`src/rtl/isa_sequencer_if.sv`:
```
// Sequencer-side bus: instruction memory fetch port plus ALU / register-file control.
// The master modport is the sequencer; the slave modport is the memory/datapath side.
interface isa_sequencer_if #(
    parameter int PC_W = 10
);
    logic [PC_W-1:0] imem_addr_o;
    logic            imem_re_o;
    logic [8:0]      instr_i;
    logic [2:0]      alu_cmd_o;
    logic [2:0]      rd_o;
    logic [2:0]      rs_o;
    logic            reg_we_o;
    logic            flag_i;

    modport master (
        output imem_addr_o, imem_re_o, alu_cmd_o, rd_o, rs_o, reg_we_o,
        input  instr_i, flag_i
    );

    modport slave (
        input  imem_addr_o, imem_re_o, alu_cmd_o, rd_o, rs_o, reg_we_o,
        output instr_i, flag_i
    );
endinterface

```
`src/rtl/isa_sequencer.sv`:
```
// Fetch/decode/execute sequencer for the 9-bit ISA datapath; three cycles per
// instruction, no pipelining, conditional branches resolved from the ALU flag.
//
// state    | meaning
// ---------+--------------------------------------------------------------
// S_IDLE   | waiting for start_i after reset
// S_FETCH  | imem read issued at pc
// S_DECODE | instruction word captured into ir
// S_EXEC   | ir decoded, ALU/regfile controls driven, pc updated
// S_HALT   | halt opcode executed; done_o high, start_i restarts
module isa_sequencer #(
    parameter int PC_W  = 10,
    parameter int CNT_W = 16
) (
    input  logic              clk,
    input  logic              reset_n,
    input  logic              start_i,
    input  logic [PC_W-1:0]   start_addr_i,
    isa_sequencer_if.master   bus,
    output logic              busy_o,
    output logic              done_o,
    output logic [CNT_W-1:0]  retired_o
);

    typedef enum logic [2:0] {
        S_IDLE   = 3'd0,
        S_FETCH  = 3'd1,
        S_DECODE = 3'd2,
        S_EXEC   = 3'd3,
        S_HALT   = 3'd4
    } state_t;

    localparam logic [2:0] OP_ADD  = 3'b000;
    localparam logic [2:0] OP_LSL  = 3'b001;
    localparam logic [2:0] OP_NOP  = 3'b010;
    localparam logic [2:0] OP_XOR  = 3'b011;
    localparam logic [2:0] OP_HALT = 3'b100;
    localparam logic [2:0] OP_BR   = 3'b101;
    localparam logic [2:0] OP_SUB  = 3'b110;
    localparam logic [2:0] OP_CMP  = 3'b111;

    localparam logic [PC_W-1:0]  PC_ONE  = PC_W'(1);
    localparam logic [CNT_W-1:0] CNT_ONE = CNT_W'(1);

    state_t             state_q, state_d;
    logic [PC_W-1:0]    pc_q, pc_d;
    logic [8:0]         ir_q, ir_d;
    logic               flag_q, flag_d;
    logic [CNT_W-1:0]   retired_q, retired_d;

    logic               imem_re;
    logic [2:0]         alu_cmd;
    logic               reg_we;
    logic [2:0]         opcode;
    logic [PC_W-1:0]    br_off;

    assign opcode = ir_q[8:6];
    assign br_off = {{(PC_W-6){ir_q[5]}}, ir_q[5:0]};

    always_ff @(posedge clk or negedge reset_n) begin
        if (!reset_n) begin
            state_q   <= S_IDLE;
            pc_q      <= '0;
            ir_q      <= '0;
            flag_q    <= 1'b0;
            retired_q <= '0;
        end else begin
            state_q   <= state_d;
            pc_q      <= pc_d;
            ir_q      <= ir_d;
            flag_q    <= flag_d;
            retired_q <= retired_d;
        end
    end

    always_comb begin
        state_d   = state_q;
        pc_d      = pc_q;
        ir_d      = ir_q;
        flag_d    = flag_q;
        retired_d = retired_q;
        imem_re   = 1'b0;
        alu_cmd   = 3'b000;
        reg_we    = 1'b0;

        case (state_q)
            S_IDLE, S_HALT: begin
                if (start_i) begin
                    pc_d      = start_addr_i;
                    retired_d = '0;
                    flag_d    = 1'b0;
                    state_d   = S_FETCH;
                end
            end
            S_FETCH: begin
                imem_re = 1'b1;
                state_d = S_DECODE;
            end
            S_DECODE: begin
                ir_d    = bus.instr_i;
                state_d = S_EXEC;
            end
            S_EXEC: begin
                retired_d = retired_q + CNT_ONE;
                state_d   = S_FETCH;
                pc_d      = pc_q + PC_ONE;
                case (opcode)
                    OP_ADD, OP_LSL, OP_XOR, OP_SUB: begin
                        alu_cmd = opcode;
                        reg_we  = 1'b1;
                        flag_d  = bus.flag_i;
                    end
                    OP_CMP: begin
                        alu_cmd = OP_CMP;
                        flag_d  = bus.flag_i;
                    end
                    OP_BR: begin
                        // branch tests the flag latched by an earlier ALU/cmp op
                        if (flag_q) pc_d = pc_q + br_off;
                    end
                    OP_HALT: begin
                        pc_d    = pc_q;
                        state_d = S_HALT;
                    end
                    OP_NOP: begin
                        pc_d = pc_q + PC_ONE;
                    end
                    default: begin
                        pc_d = pc_q + PC_ONE;
                    end
                endcase
            end
            default: begin
                state_d = S_IDLE;
            end
        endcase
    end

    assign bus.imem_addr_o = pc_q;
    assign bus.imem_re_o   = imem_re;
    assign bus.alu_cmd_o   = alu_cmd;
    assign bus.reg_we_o    = reg_we;
    assign bus.rd_o        = ir_q[5:3];
    assign bus.rs_o        = ir_q[2:0];

    assign busy_o    = (state_q == S_FETCH) || (state_q == S_DECODE) || (state_q == S_EXEC);
    assign done_o    = (state_q == S_HALT);
    assign retired_o = retired_q;

endmodule

```
`src/flat_wrapper.sv`:
```
// flat-port wrapper written by rule: the top's interface ports become plain ports
module isa_sequencer_flat 
#(
    parameter int PC_W  = 10,
    parameter int CNT_W = 16
)
  (clk, reset_n, start_i, start_addr_i, busy_o, done_o, retired_o, bus_imem_addr_o, bus_imem_re_o, bus_alu_cmd_o, bus_rd_o, bus_rs_o, bus_reg_we_o, bus_instr_i, bus_flag_i);
  isa_sequencer_if #(.PC_W(PC_W)) bus_i ();
  input  logic clk;
  input  logic reset_n;
  input  logic start_i;
  input  logic [PC_W-1:0] start_addr_i;
  output logic busy_o;
  output logic done_o;
  output logic [CNT_W-1:0] retired_o;
  output wire logic [$bits(bus_i.imem_addr_o)-1:0] bus_imem_addr_o;
  output wire logic [$bits(bus_i.imem_re_o)-1:0] bus_imem_re_o;
  output wire logic [$bits(bus_i.alu_cmd_o)-1:0] bus_alu_cmd_o;
  output wire logic [$bits(bus_i.rd_o)-1:0] bus_rd_o;
  output wire logic [$bits(bus_i.rs_o)-1:0] bus_rs_o;
  output wire logic [$bits(bus_i.reg_we_o)-1:0] bus_reg_we_o;
  input wire logic [$bits(bus_i.instr_i)-1:0] bus_instr_i;
  input wire logic [$bits(bus_i.flag_i)-1:0] bus_flag_i;
  assign bus_imem_addr_o = bus_i.imem_addr_o;
  assign bus_imem_re_o = bus_i.imem_re_o;
  assign bus_alu_cmd_o = bus_i.alu_cmd_o;
  assign bus_rd_o = bus_i.rd_o;
  assign bus_rs_o = bus_i.rs_o;
  assign bus_reg_we_o = bus_i.reg_we_o;
  assign bus_i.instr_i = bus_instr_i;
  assign bus_i.flag_i = bus_flag_i;
  isa_sequencer #(.PC_W(PC_W), .CNT_W(CNT_W)) u_core (.clk(clk), .reset_n(reset_n), .start_i(start_i), .start_addr_i(start_addr_i), .bus(bus_i), .busy_o(busy_o), .done_o(done_o), .retired_o(retired_o));
endmodule
```
`config.mk`:
```
export PLATFORM = asap7
export DESIGN_NAME = isa_sequencer_flat
export DESIGN_NICKNAME = d
export VERILOG_FILES = /design/src/rtl/isa_sequencer_if.sv /design/src/rtl/isa_sequencer.sv /design/src/flat_wrapper.sv
export SDC_FILE = /design/constraint.sdc
export NUM_CORES = 1
export LEC_CHECK = 0
export BUFFER_PORTS_ARGS = -buffer_cell BUFx2_ASAP7_75t_R
export CAP_MARGIN = 20
export CORE_ASPECT_RATIO = 2
export CORE_MARGIN = 2
export CORE_UTILIZATION = 60
export CORNER = BC
export DETAILED_ROUTE_END_ITERATION = 12
export GPL_ROUTABILITY_DRIVEN = 0
export GPL_TIMING_DRIVEN = 0
export PLACE_DENSITY = 0.86
export SLEW_MARGIN = 25
export SYNTH_ARGS = -nofsm -noshare
export SYNTH_HDL_FRONTEND = slang
export SYNTH_SLANG_ARGS = --single-unit
```
`constraint.sdc`:
```
# times in ps, capacitances in fF
create_clock -name clk -period 600 [get_ports clk]
set_input_delay 60 -clock clk [delete_from_list [all_inputs] [get_ports clk]]
set_output_delay 60 -clock clk [all_outputs]
set_load 10 [all_outputs]
```
==> metrics, run 1 <==
run status complete, no violations; Hold Crit Class primary input to flip-flop; hold path depth 2; FMAX 3030 MHz; Worst path max stage delay 59 ps; cells after synthesis 329; DR DRC count 0; PortBufs 61; area delta synth->final 22.3%; critical path class flip-flop to output pin; clock buffer depth 2; sequential area share after synthesis 0.347; CTS tree done; CTS resizes 0; postcts setup bufs 0; setup TNS 0 ps; Crit Path Max Fanout 10; Placement Setup Slack 324 ps; R2R cell count 8; Routed Antenna Nets 0; first-pass GRT wire length 1580 um; H-tree Lvls 2; Crit path arrival time 270 ps; wl on M2 279 um; commonest cells after routing, fill and taps aside BUFx2 (86), INVx1 (45), DFFASRHQNx1 (39), TIEHIx1 (39), AO21x1 (35); routed wire length 999 um; routed wl M4 100 um; Async S/R FF share, synth 1.00; core area 68.3 sq um; P_leak 26.6 nW; Overflow after GRT 0; Crit path required time 540 ps; cell area after synthesis 42.6 sq um; Slew Limit Fails 0; Worst R2R Setup Slack 338 ps; CTS buffer count 5; worst slew pin tran 130 ps; Critical Path Source Type flip-flop; Mapped Avg Cell Area 0.129 sq um; final worst slack 270 ps; pin count of the biggest net entering global routing 40; drt pass-1 iters 4; Finished Cell Area 52.1 sq um; ANT cells 0; share of cells above drive strength 1 0.374; Final Net Count 459; via count 3441; post-route minimum period 330 ps; CTS root buffer BUFx4; placed inst area 51.2 sq um; vias in the first global route 3240; DR WL M3 577 um; Slew headroom 0.594; worst r2r src u_core.bus.imem_addr_o[1]; Ys Warns 1; vias per cell 6.59; max-cap viol count 0; Setup-failing EPs final 0; crit path max-delay cell type DFFASRHQNx1; clk sinks 39; GRT Total Usage 0.0764; pwr dens 17400 mW/mm^2; Primary FF master, synth DFFASRHQNx1; Fin Clk Skew 2.47 ps; Post-CTS Hold Buffers 0; width of the die 9.96 um; number of synthesized register bits 39; top routing layer in use M5; Crit Reg-Reg Endpoint u_core.bus.imem_addr_o[6]; critical path cell sequence INVx1, AND3x1, BUFx2, BUFx2, OA211x2, BUFx2; routed len/inst 1.91 um; num rows 43; DP HPWL 814 um; hold wc startpoint bus_instr_i[0]; Die Y 15.9 um; die area 158 sq um; endpoints failing hold 0; clk slew on worst S/H paths 18 ps; I/O Pins 62; hold path endpoint u_core.ir_q[0]; Fin Hold WS 28.9 ps; commonest non-fill, non-tap cell in the layout BUFx2; Worst setup EP type output pin; Synth cell types 43; most used cell, CP BUFx2; WP buf/inv 4; unrepaired setup endpoints after global routing false; Initial Utilization 0.623; insertion delay to the later sink of the worst-skew pair 43 ps; crit share post-route 0.550; Initial DRC Count 82; CP delay by family, top buffers and inverters; IR drop worst, VDD 10.9 mV
[area by class of cell]
type | count | area (sq um)
buffer | 26 | 2.00
clock buffer | 8 | 0.889
tie | 39 | 1.71
inverter | 45 | 1.97
multi-input combinational | 218 | 23.8
timing repair buffer | 61 | 4.45
fill | 380 | 16.3
tap | 86 | 2.51
sequential | 39 | 14.8
[report_power, final]
part / total [W] / internal [W] / switching, W
logic: 0.000655 / 0.000270 / 0.000384
registers: 0.000182 / 0.000137 / 0.0000450
clock network: 0.0000690 / 0.0000354 / 0.0000335
total: 0.000906 / 0.000443 / 0.000463
[sequential cells by signal (all words and copies together) (netlist names)]
register,cells
u_core.ir_q,9
u_core.retired_o,16
u_core.flag_q,1
u_core.bus.imem_addr_o,10
u_core.state_q,3
[how the worst max path moves through the flow]
stage                              start                        end  slack [ps]  cells after the start
2_1_floorplan  u_core.bus.imem_addr_o[1]  u_core.bus.imem_addr_o[6]         320                      8
3_3_place_gp           u_core.state_q[1]           bus_alu_cmd_o[1]         324                      6
3_5_place_dp           u_core.state_q[1]           bus_alu_cmd_o[1]         324                      6
4_1_cts                u_core.state_q[1]           bus_alu_cmd_o[1]         276                      6
5_1_grt                u_core.state_q[1]           bus_alu_cmd_o[1]         267                      6
6_report               u_core.state_q[1]           bus_alu_cmd_o[1]         270                      6
[per-layer routing]
layer,track usage,up-vias
M5,0.0250,0
M2,0.129,1853
M6,0,0
M1,-,1312
M7,0,-
M4,0.0255,36
M3,0.186,240
[cells in the mapped netlist (3+ instances only)]
| cell | instances | area share |
|---|---|---|
| OA211x2 | 9 | 0.025 |
| AOI211x1 | 6 | 0.025 |
| OR3x1 | 17 | 0.035 |
| OR2x2 | 6 | 0.012 |
| XOR2x2 | 7 | 0.026 |
| AO32x1 | 7 | 0.019 |
| NOR2x1 | 14 | 0.029 |
| OR5x1 | 3 | 0.0082 |
| OAI21x1 | 12 | 0.033 |
| AO21x1 | 35 | 0.072 |
| AOI21x1 | 11 | 0.030 |
| OR4x1 | 9 | 0.022 |
| NAND2x1 | 9 | 0.018 |
| AND3x1 | 13 | 0.027 |
| DFFASRHQNx1 | 39 | 0.35 |
| AND4x1 | 3 | 0.0072 |
| MAJx2 | 3 | 0.0092 |
| AND2x2 | 14 | 0.029 |
| BUFx2 | 23 | 0.039 |
| INVx1 | 45 | 0.046 |
| OA21x2 | 12 | 0.029 |
| XNOR2x2 | 6 | 0.023 |
[worst register-to-register path, stage delays in order (launching register included)]
cell and delay (ps):
DFFASRHQNx1 57, INVx1 24, FAx1 26, MAJx2 28, OA221x2 24, OR3x1 30, XNOR2x2 24, AND3x1 18
OA21x2 16
[per-stage QoR]
stage               instances  power [W]   util
floorplan                 367   0.000740      -
detailed placement        514   0.000837  0.749
global placement          514   0.000829  0.749
finish                    522   0.000906  0.762
global route              522   0.000931  0.762
CTS                       522   0.000904  0.762
[kinds of logic after synthesis]
family | count (synthesis) | synth area share
buffers and inverters | 71 | 0.0932
and+or+nand+nor | 97 | 0.213
other | 1 | 0.00103
adders and majority gates | 4 | 0.0140
AOI/OAI and AO/OA | 103 | 0.278
DFF | 39 | 0.347
xor gates and xnor gates | 14 | 0.0531
Note: power is estimated with default switching activity, not from simulation.
==> run 2, diff against run 1 <==
--- a/config.mk
+++ b/config.mk
@@ -9,12 +9,12 @@
 export CAP_MARGIN = 20
 export CORE_ASPECT_RATIO = 2
 export CORE_MARGIN = 2
-export CORE_UTILIZATION = 60
+export CORE_UTILIZATION = 51
 export CORNER = BC
 export DETAILED_ROUTE_END_ITERATION = 12
 export GPL_ROUTABILITY_DRIVEN = 0
 export GPL_TIMING_DRIVEN = 0
-export PLACE_DENSITY = 0.86
+export PLACE_DENSITY = 0.78
 export SLEW_MARGIN = 25
 export SYNTH_ARGS = -nofsm -noshare
 export SYNTH_HDL_FRONTEND = slang
==> constraint.sdc (replaced) <==
# times in ps, capacitances in fF
create_clock -name clk -period 285 [get_ports clk]
set_input_delay 28.5 -clock clk [delete_from_list [all_inputs] [get_ports clk]]
set_output_delay 28.5 -clock clk [all_outputs]
set_load 10 [all_outputs]
==> run 2 against run 1 <==
  * Highest routed layer unchanged
  * Clock power up 130%
  * Utilization down 10 points
  * Die area up 12%
==> metrics, run 2 (synthesis gave the netlist of run 1 again) <==
via count 3446; routed wire length 1020 um; Initial DRC Count 81; clk slew on worst S/H paths 17 ps; Hold Crit Class primary input to asynchronous set/reset pin; core area 80.9 sq um; Critical Path Source Type flip-flop; DR DRC count 0; CTS buffer count 5; fill count 478; Worst path max stage delay 46 ps; CP delay by family, top buffers and inverters; CTS root buffer BUFx4; ANT cells 0; IR drop worst, VDD 5.97 mV; max FFs per register 16; clock buffer depth 2; Slew Limit Fails 0; share of cells above drive strength 1 0.392; Overflow after GRT 0; width of the die 10.5 um; DP HPWL 803 um; commonest cells after routing, fill and taps aside BUFx2 (95), INVx1 (45), DFFASRHQNx1 (39), TIEHIx1 (39), AO21x1 (35); pwr dens 36100 mW/mm^2; vias per cell 6.35; Setup-failing EPs final 0; pin count of the biggest net entering global routing 40; Die Y 16.9 um; vias in the first global route 3386; GRT Total Usage 0.0715; Initial Utilization 0.527; endpoints failing hold 0; WP buf/inv 4; drt pass-1 iters 3; Fin Clk Skew 2.30 ps; unrepaired setup endpoints after global routing false; I/O Pins 62; P_leak 27.3 nW; CTS tree done; H-tree Lvls 2; FMAX 3590 MHz; commonest non-fill, non-tap cell in the layout BUFx2; insertion delay to the later sink of the worst-skew pair 43 ps; Final Net Count 472; first-pass GRT wire length 1650 um; run status complete, no violations; Slew headroom 0.581; Crit path arrival time 250 ps; PortBufs 61; die area 177 sq um; Worst setup EP type output pin; setup TNS 0 ps; Crit Path Max Fanout 10; worst slew pin tran 134 ps; Crit path required time 257 ps; CTS resizes 0; critical path cell sequence INVx1, AND3x1, BUFx2, BUFx2, OA211x2, BUFx2; max-cap viol count 0; num rows 47; area delta synth->final 25.4%; crit share post-route 0.978; clk sinks 39; most used cell, CP BUFx2; critical path class flip-flop to output pin; final worst slack 6.21 ps; post-route minimum period 279 ps; crit path max-delay cell type DFFASRHQNx1; Placement Setup Slack 27.2 ps; routed len/inst 1.88 um; Routed Antenna Nets 0
run 2: changes by cell type in the layout (fill, tap and decap cells not counted):
cell | previous run | this run
BUFx2 | 86 | 95
BUFx8 | 0 | 1
INVx3 | 0 | 1
BUFx3 | 2 | 4
run 2: worst reg2reg max path, stage by stage (launching register included):
cell         delay [ps]
DFFASRHQNx1          57
INVx1                25
FAx1                 26
MAJx2                29
OA221x2              25
OR3x1                31
XNOR2x2              24
AND3x1               18
OA21x2               15
run 2: layer usage:
metal / track usage / vias up / wire length [um]
M2: 0.120 / 1896 / 307
M5: 0.0230 / 0 / 41
M6: 0 / 0 / 0
M4: 0.0246 / 40 / 73
M7: 0 / - / 0
M3: 0.175 / 172 / 597
M1: - / 1338 / -
run 2: area by class of cell:
class,instances,area [sq um],share of cell area
repair buffers,74,5.42,0.102
tie cells,39,1.71,0.0319
inverters,45,1.97,0.0369
plain buffers,26,2.00,0.0374
flip-flops and latches,39,14.8,0.277
well taps,94,2.74,0.0513
clock buffers,7,0.919,0.0172
clock inverters,1,0.0729,0.00137
multi-input cells,218,23.8,0.445
run 2: path summary, 6_finish.rpt:
kind / cells after the start / to / slack, ps / start
max in group asynchronous: 1 / u_core.bus.imem_addr_o[7] / 252 / reset_n
min in group clk: 3 / u_core.state_q[2] / 8 / start_i
min reg2reg: 1 / u_core.retired_o[14] / 45 / u_core.retired_o[14]
max reg2reg: 8 / u_core.bus.imem_addr_o[6] / 21 / u_core.bus.imem_addr_o[1]
max: 6 / bus_alu_cmd_o[1] / 6 / u_core.state_q[1]
min: 1 / u_core.retired_o[14] / 6 / reset_n
run 2: repair_timing:
item	CTS	global route
hold buffers	11	0
setup endpoints to repair	2	0
endpoints found under the hold margin	11	0
setup buffers	2	0
run 2: per-stage QoR:
step                      std cells  utilization  hold slack (ps)  cell area [sq um]  total power [W]
after floorplan                 367            -             11.6               44.2          0.00156
after global placement          522        0.636             43.4               51.4          0.00175
after detailed placement        522        0.636             43.5               51.4          0.00176
after CTS                       543        0.660             7.67               53.4          0.00193
after global routing            543        0.660             6.92               53.4          0.00199
final                           543        0.660             5.85               53.4          0.00193
run 2: report_power, final:
part | total [W] | leakage (nW) | switching (W) | internal (W)
Combinational | 0.00140 | 22.2 | 0.000819 | 0.000579
Clock | 0.000156 | 0.810 | 0.0000729 | 0.0000832
Sequential | 0.000374 | 4.29 | 0.0000862 | 0.000288
==> run 3, diff against run 2 <==
--- a/config.mk
+++ b/config.mk
@@ -14,7 +14,7 @@
 export DETAILED_ROUTE_END_ITERATION = 12
 export GPL_ROUTABILITY_DRIVEN = 0
 export GPL_TIMING_DRIVEN = 0
-export PLACE_DENSITY = 0.78
+export PLACE_DENSITY_LB_ADDON = 0.2
 export SLEW_MARGIN = 25
 export SYNTH_ARGS = -nofsm -noshare
 export SYNTH_HDL_FRONTEND = slang
==> run 3 against run 2 <==
  * Wire length grew 1.6%
  * Hold slack lost 1.5 ps
  * First-iteration DRC count shrank 25%
  * Worst setup slack gained 4.0 ps
  * Power is essentially flat
  * Final cell count grew 0.37%
  * Sequential share of layout area shrank 0.075 points
  * Maximum frequency grew 1.5%
  * Sequential power is essentially flat
  * Critical path type unchanged
  * Largest cell class unchanged
  * Largest power group unchanged
==> metrics, run 3 (synthesis gave the netlist of run 1 again) <==
Worst setup EP type output pin; via count 3524; H-tree Lvls 2; share of cells above drive strength 1 0.395; Slew headroom 0.565; Fin Clk Skew 2.93 ps; area delta synth->final 25.8%; ANT cells 0; pin count of the biggest net entering global routing 40; DR WL M3 610 um; final worst slack 10.2 ps; Crit path required time 257 ps; run status complete, no violations; insertion delay to the later sink of the worst-skew pair 43 ps; Overflow after GRT 0; Setup-failing EPs final 0; Initial Utilization 0.527; wl on M2 300 um; FMAX 3640 MHz; Worst R2R Setup Slack 22 ps; first-pass GRT wire length 1660 um; max-cap viol count 0; routed wire length 1040 um; vias in the first global route 3426; pwr dens 36000 mW/mm^2; worst r2r src u_core.bus.imem_addr_o[1]; Placement Setup Slack 28.7 ps; Overall Power 0.00193 W; post-route minimum period 275 ps; CTS buffer count 5; Slew Limit Fails 0; CP startpoint u_core.state_q[1]; crit share post-route 0.964; Initial DRC Count 61; vias per cell 6.47; CTS tree done; PortBufs 61; setup TNS 0 ps; critical path class flip-flop to output pin; I/O Pins 62; width of the die 10.5 um; DP HPWL 825 um; routed wl M4 84 um; routed len/inst 1.90 um; endpoints failing hold 0; unrepaired setup endpoints after global routing false; DR DRC count 0; IR drop worst, VDD 5.91 mV; worst slew pin tran 139 ps; CTS root buffer BUFx4; max FFs per register 16; Util after Layout 0.662; die area 177 sq um; Die Y 16.9 um; commonest cells after routing, fill and taps aside BUFx2 (94), INVx1 (45), DFFASRHQNx1 (39), TIEHIx1 (39), AO21x1 (35); GRT Total Usage 0.0719; Routed Antenna Nets 0; Hold Crit Class primary input to asynchronous set/reset pin; clock buffer depth 2; Final Net Count 474; num rows 47; Crit path arrival time 246 ps; drt pass-1 iters 3; fill count 493; Crit Path Max Fanout 10; commonest non-fill, non-tap cell in the layout BUFx2; P_leak 27.6 nW; Critical Path Source Type flip-flop; core area 80.9 sq um; clk slew on worst S/H paths 20 ps; clk sinks 39
==> run 3: cell count changes in the layout (fill, tap and decap cells not counted) <==
cell	delta
BUFx3	+3
BUFx2	-1
INVx4	+1
BUFx8	+1
BUFx12	-1
INVx3	-1
==> run 3: final timing paths <==
check	end	cells past startpoint
setup / recovery	bus_alu_cmd_o[1]	6
hold / removal	u_core.state_q[2]	1
setup reg to reg	u_core.bus.imem_addr_o[6]	8
hold reg to reg	u_core.retired_o[14]	1
max in group asynchronous	u_core.ir_q[5]	1
min in group clk	u_core.state_q[2]	3
==> run 3: area by class of cell <==
cell class | instances | area [sq um] | area share
sequential | 39 | 14.8 | 0.276
multi-input combinational | 218 | 23.8 | 0.444
clock inverter | 1 | 0.0875 | 0.00163
clock buffer | 7 | 0.860 | 0.0161
tap | 94 | 2.74 | 0.0512
timing repair buffer | 76 | 5.60 | 0.105
tie | 39 | 1.71 | 0.0319
inverter | 45 | 1.97 | 0.0368
buffer | 26 | 2.01 | 0.0376
==> run 3: repair_timing <==
item / 4_1_cts / 5_1_grt
pin swaps: 0 / 0
gates resized for setup: 0 / 1
setup buffers: 2 / 2
setup endpoints to repair: 2 / 1
hold buffers: 11 / 0
hold endpoints to repair: 11 / 0
==> run 3: layer usage <==
metal | up-vias | track usage | part of all wire
M4 | 39 | 0.0246 | 0.081
M6 | 0 | 0 | 0
M7 | - | 0 | 0
M5 | 0 | 0.0227 | 0.039
M3 | 177 | 0.180 | 0.59
M1 | 1342 | - | -
M2 | 1966 | 0.116 | 0.29
==> run 3: power breakdown <==
part / leakage, nW / total [W] / switching (W) / internal, W
clock: 0.750 / 0.000151 / 0.0000752 / 0.0000758
sequential: 4.29 / 0.000374 / 0.0000857 / 0.000288
combinational: 22.6 / 0.00140 / 0.000822 / 0.000583
==> run 3: stage by stage <==
step                      cells  area [sq um]  hold WS (ps)
after floorplan             367          44.2          11.6
after global placement      522          51.4          43.3
after detailed placement    522          51.4          43.5
after CTS                   543          53.3          7.26
after global routing        545          53.5          6.71
final                       545          53.5          4.34
==> run 3: critical path: stages (launching register included) <==
cell and delay, ps:
DFFASRHQNx1 46, INVx1 16, AND3x1 34, BUFx3 26
BUFx2 27, OA211x2 24, BUFx2 26
